==> src/rtl/des_ip_pair_if.sv <==
// rtl/des_ip_pair_if.sv - block/result bus for the DES IP / IP^-1 pair
interface des_ip_pair_if;
  logic [63:0] data_in;
  logic        in_valid;
  logic [63:0] ip_out;
  logic [63:0] ip_inv_out;
  logic        out_valid;

  modport master (
    output data_in, in_valid,
    input  ip_out, ip_inv_out, out_valid
  );

  modport slave (
    input  data_in, in_valid,
    output ip_out, ip_inv_out, out_valid
  );
endinterface

==> src/rtl/des_ip_pair.sv <==
// rtl/des_ip_pair.sv - DES initial permutation, its inverse, and a registered wrapper
// Bit position k (1..64, MSB first) lives at vector index 64-k.
module IP (
  input  logic [63:0] d_i,
  output logic [63:0] d_o
);
  for (genvar r = 0; r < 8; r++) begin : g_row
    for (genvar c = 0; c < 8; c++) begin : g_col
      localparam int SRC = (r < 4) ? (58 + 2*r - 8*c) : (57 + 2*(r-4) - 8*c);
      assign d_o[63-(8*r+c)] = d_i[64-SRC];
    end
  end
endmodule

module inv_IP (
  input  logic [63:0] d_i,
  output logic [63:0] d_o
);
  for (genvar r = 0; r < 8; r++) begin : g_row
    for (genvar c = 0; c < 8; c++) begin : g_col
      localparam int SRC = (c % 2 == 0) ? (40 - r + 4*c) : (8 - r + 4*(c-1));
      assign d_o[63-(8*r+c)] = d_i[64-SRC];
    end
  end
endmodule

module des_ip_pair (
  input  logic             clk,
  input  logic             rst_n,
  des_ip_pair_if.slave     bus_if
);
  logic [63:0] ip_w;
  logic [63:0] fp_w;
  logic [63:0] ip_q, ip_d;
  logic [63:0] inv_q, inv_d;
  logic        valid_q, valid_d;

  IP u_ip (
    .d_i (bus_if.data_in),
    .d_o (ip_w)
  );

  // Round-trip path: inverse is fed from the forward permutation, not data_in.
  inv_IP u_inv_ip (
    .d_i (ip_w),
    .d_o (fp_w)
  );

  always_comb begin
    ip_d    = ip_q;
    inv_d   = inv_q;
    valid_d = bus_if.in_valid;
    if (bus_if.in_valid) begin
      ip_d  = ip_w;
      inv_d = fp_w;
    end
  end

  always_ff @(posedge clk or negedge rst_n) begin
    if (!rst_n) begin
      ip_q    <= '0;
      inv_q   <= '0;
      valid_q <= 1'b0;
    end else begin
      ip_q    <= ip_d;
      inv_q   <= inv_d;
      valid_q <= valid_d;
    end
  end

  assign bus_if.ip_out     = ip_q;
  assign bus_if.ip_inv_out = inv_q;
  assign bus_if.out_valid  = valid_q;
endmodule

==> src/flat_wrapper.sv <==
// flat-port wrapper written by rule: the top's interface ports become plain ports
module des_ip_pair_flat 
  (clk, rst_n, bus_if_data_in, bus_if_in_valid, bus_if_ip_out, bus_if_ip_inv_out, bus_if_out_valid);
  des_ip_pair_if bus_if_i ();
  input  logic clk;
  input  logic rst_n;
  input wire logic [$bits(bus_if_i.data_in)-1:0] bus_if_data_in;
  input wire logic [$bits(bus_if_i.in_valid)-1:0] bus_if_in_valid;
  output wire logic [$bits(bus_if_i.ip_out)-1:0] bus_if_ip_out;
  output wire logic [$bits(bus_if_i.ip_inv_out)-1:0] bus_if_ip_inv_out;
  output wire logic [$bits(bus_if_i.out_valid)-1:0] bus_if_out_valid;
  assign bus_if_i.data_in = bus_if_data_in;
  assign bus_if_i.in_valid = bus_if_in_valid;
  assign bus_if_ip_out = bus_if_i.ip_out;
  assign bus_if_ip_inv_out = bus_if_i.ip_inv_out;
  assign bus_if_out_valid = bus_if_i.out_valid;
  des_ip_pair u_core (.clk(clk), .rst_n(rst_n), .bus_if(bus_if_i));
endmodule
==> config.mk <==
export PLATFORM = asap7
export DESIGN_NAME = des_ip_pair_flat
export DESIGN_NICKNAME = d
export VERILOG_FILES = /design/src/rtl/des_ip_pair_if.sv /design/src/rtl/des_ip_pair.sv /design/src/flat_wrapper.sv
export SDC_FILE = /design/constraint.sdc
export NUM_CORES = 1
export LEC_CHECK = 0
export ABC_AREA = 1
export BUFFER_PORTS_ARGS = -buffer_cell BUFx3_ASAP7_75t_R
export CORE_UTILIZATION = 45
export CORNER = TC
export CTS_CLUSTER_DIAMETER = 50
export CTS_CLUSTER_SIZE = 24
export DETAILED_ROUTE_END_ITERATION = 16
export GPL_ROUTABILITY_DRIVEN = 0
export HOLD_SLACK_MARGIN = 8.0
export MAX_ROUTING_LAYER = M5
export PLACE_DENSITY = 0.78
export SLEW_MARGIN = 10
export SYNTH_ARGS = -nofsm -noshare
export SYNTH_HDL_FRONTEND = slang
export SYNTH_HIERARCHICAL = 1
export SYNTH_MINIMUM_KEEP_SIZE = 0
export SYNTH_SLANG_ARGS = --single-unit
==> constraint.sdc <==
# times in ps, capacitances in fF
create_clock -name clk -period 150 [get_ports clk]
set_clock_uncertainty 15 [all_clocks]
set_input_delay 30 -clock clk [delete_from_list [all_inputs] [get_ports clk]]
set_output_delay 30 -clock clk [all_outputs]
set_load 1 [all_outputs]
==> flow_summary.json <==
{
  "outcome": "complete, but fails checks",
  "violations": "setup timing",
  "cts_tree": "done",
  "crit_slowest_cell": "DFFASRHQNx1",
  "pin_count": 196,
  "fp-row-count": 53,
  "finalSetupViolCount": 196,
  "antenna_left": 0,
  "antenna_cells": 0,
  "ys_top_cells_by_area": "DFFASRHQNx1 51%, OAI21x1 16%, NAND2x1 12%",
  "synth_warnings": 35,
  "grt.overflow.total": 0,
  "start_util_pct": 45.89,
  "multi_input_area_um2": 28.81,
  "rsz0062_at_grt": "true",
  "chipWidth_um": 16.53,
  "tightest_slew_ps": 92.42,
  "worstPathCellList": "INVx1, BUFx3",
  "clk_pin_slew_ps": 15,
  "fmax_mhz": 4311,
  "synth_top_area_share_pct": 51.46,
  "num_vias": 8455,
  "syn2layout_area_growth_pct": 68.24,
  "drive_gt1_share_pct": 58.13,
  "root_buffer": "BUFx4",
  "layoutNonFillerInstCount": 1532,
  "r2r_slack_ps": -15,
  "grtUsageTotal_pct": 12.69,
  "drt_wl_total_um": 2711,
  "die-height_um": 16.53,
  "seq_area_um2": 48.90,
  "setup.worst_path.class": "flop to output port",
  "yosysSeqAreaShare_pct": 51.46,
  "setup_ws_ps": -81.94,
  "ys_types": 9,
  "dp_hpwl_um": 1314,
  "cp-startpoint": "u_core/bus_if.ip_inv_out[16]",
  "drt-pass1-iter-count": 3,
  "hold_viol": 0,
  "vias_per_cell": 5.519,
  "cts_max_level": 4,
  "required_ps": 105,
  "cts_num_sinks": 129,
  "p_per_area_nw_per_um2": 18200,
  "cts-root-to-sink-buffers": 2,
  "hold_path_class": "primary input to flop",
  "finalCritPeriodShare_pct": 154.6,
  "end_kind": "output port",
  "cap_violations": 0,
  "drc": 0,
  "r2r_start": "u_core/bus_if.ip_inv_out[46]",
  "synth_area_per_cell_um2": 0.1414,
  "fillers": 720,
  "grt_max_degree": 32,
  "drt_iter0_markers": 152,
  "dp.cells": 973,
  "slew-limit-headroom_pct": 71.12,
  "critPathLaunchType": "flop",
  "core_area_um2": 207.1,
  "leakage_nw": 124.6,
  "arrival_ps": 187,
  "grt_pass1_wl_um": 3490,
  "wl_per_cell_um": 1.770,
  "synth-seq-cells": 129,
  "clkLatencyLatePin_ps": 84,
  "synth_area_um2": 95.03,
  "syn_inst": 672,
  "finalMaxSlewViolations": 0,
  "period_needed_ps": 231.9,
  "max_stage_delay_ps": 66,
  "ir_drop_uv": 9649,
  "final_nets": 1480,
  "path_max_fanout": 2,
  "numPortBuffers": 195,
  "netlist.top_cell.by_area": "DFFASRHQNx1",
  "min_from": "bus_if_data_in[14]",
  "die-area_um2": 273.3,
  "cts-buffers-inserted": 17,
  "total_power_mw": 2.909,
  "grt_pass1_vias": 7274
}
## power breakdown
| group | total (mW) | internal, mW | switching, mW | leakage [nW] |
|---|---|---|---|---|
| clock network | 1.05 | 0.604 | 0.447 | 7.26 |
| registers | 0.963 | 0.902 | 0.0617 | 22.4 |
| logic | 0.895 | 0.510 | 0.385 | 95.0 |
| total | 2.91 | 2.02 | 0.893 | 125 |
## layout make-up
class | count | area share (%)
repair buffers | 751 | 39.21
well taps | 106 | 1.933
clock buffers | 22 | 2.626
inverters | 129 | 3.529
tie cells | 129 | 3.529
clock inverters | 10 | 0.5654
flip-flops and latches | 129 | 30.59
multi-input cells | 256 | 18.02
## cells by family (layout without fill, tap and decap cells)
group	count (synthesis)	after routing	synth area share [%]
and+or+nand+nor	128	128	11.78
DFF	129	129	51.46
other	1	129	0.04603
buffers and inverters	286	912	21.00
AOI/OAI and AO/OA	128	128	15.71
## cell usage after synthesis
cell type,instances
BUFx12f,13
BUFx2,128
BUFx3,13
BUFx6f,3
DFFASRHQNx1,129
INVx1,129
NAND2x1,128
OAI21x1,128
TIEHIx1,1
## per-stage QoR
step | util (%) | hold WS (ps) | worst slack [ps] | area (um2) | TNS (ps)
global placement | 54.86 | 20.38 | -18.31 | 113.6 | -1577
floorplan | - | -6.163 | -4.158 | 104.2 | -278.6
global route | 77.20 | 10.43 | -88.04 | 159.9 | -11140
CTS | 69.76 | -50.97 | -81.45 | 144.5 | -9569
detailed placement | 54.86 | 20.54 | -19.66 | 113.6 | -1721
finish | 77.20 | 13.17 | -81.94 | 159.9 | -10093
## repair_timing
action	4_1_cts	5_1_grt
setup endpoints to repair	129	153
hold buffers	226	179
gates cloned	0	0
hold endpoints to repair	258	124
pin swaps	0	0
setup buffers	106	42
resized for setup	0	20
## flip-flops by register name, summed over array words and instances, names as in the netlist
signal and count:
u_core/bus_if.ip_out 64, u_core/bus_if.out_valid 1, u_core/bus_if.ip_inv_out 64
## metal layers
layer	global-route usage (%)	wire length [um]
M3	20.52	1511
M6	-	0
M5	3.334	82
M2	20.50	851
M4	3.277	266
M7	-	0
## final timing paths
kind / cells past startpoint / to
worst max-delay path: 2 / bus_if_ip_inv_out[16]
worst min-delay path: 6 / u_core/bus_if.ip_out[62]
worst max register to register: 4 / u_core/bus_if.ip_inv_out[46]
worst min register to register: 2 / u_core/bus_if.ip_inv_out[19]
min in group asynchronous: 6 / u_core/bus_if.ip_out[49]
max in group asynchronous: 7 / u_core/bus_if.ip_out[38]
## placed cells by master, fill, tap and decap left out, drive strengths merged
cell type	instances
BUF	773
DFFASRHQN	129
OAI21	128
NAND2	128
INV	139
TIEHI	129
## critical path, delay by kind of cell, from the launching register on
family,cells,cell delay (ps)
buffers and inverters,2,39
DFF,1,66
Note: power is estimated with default switching activity, not from simulation.
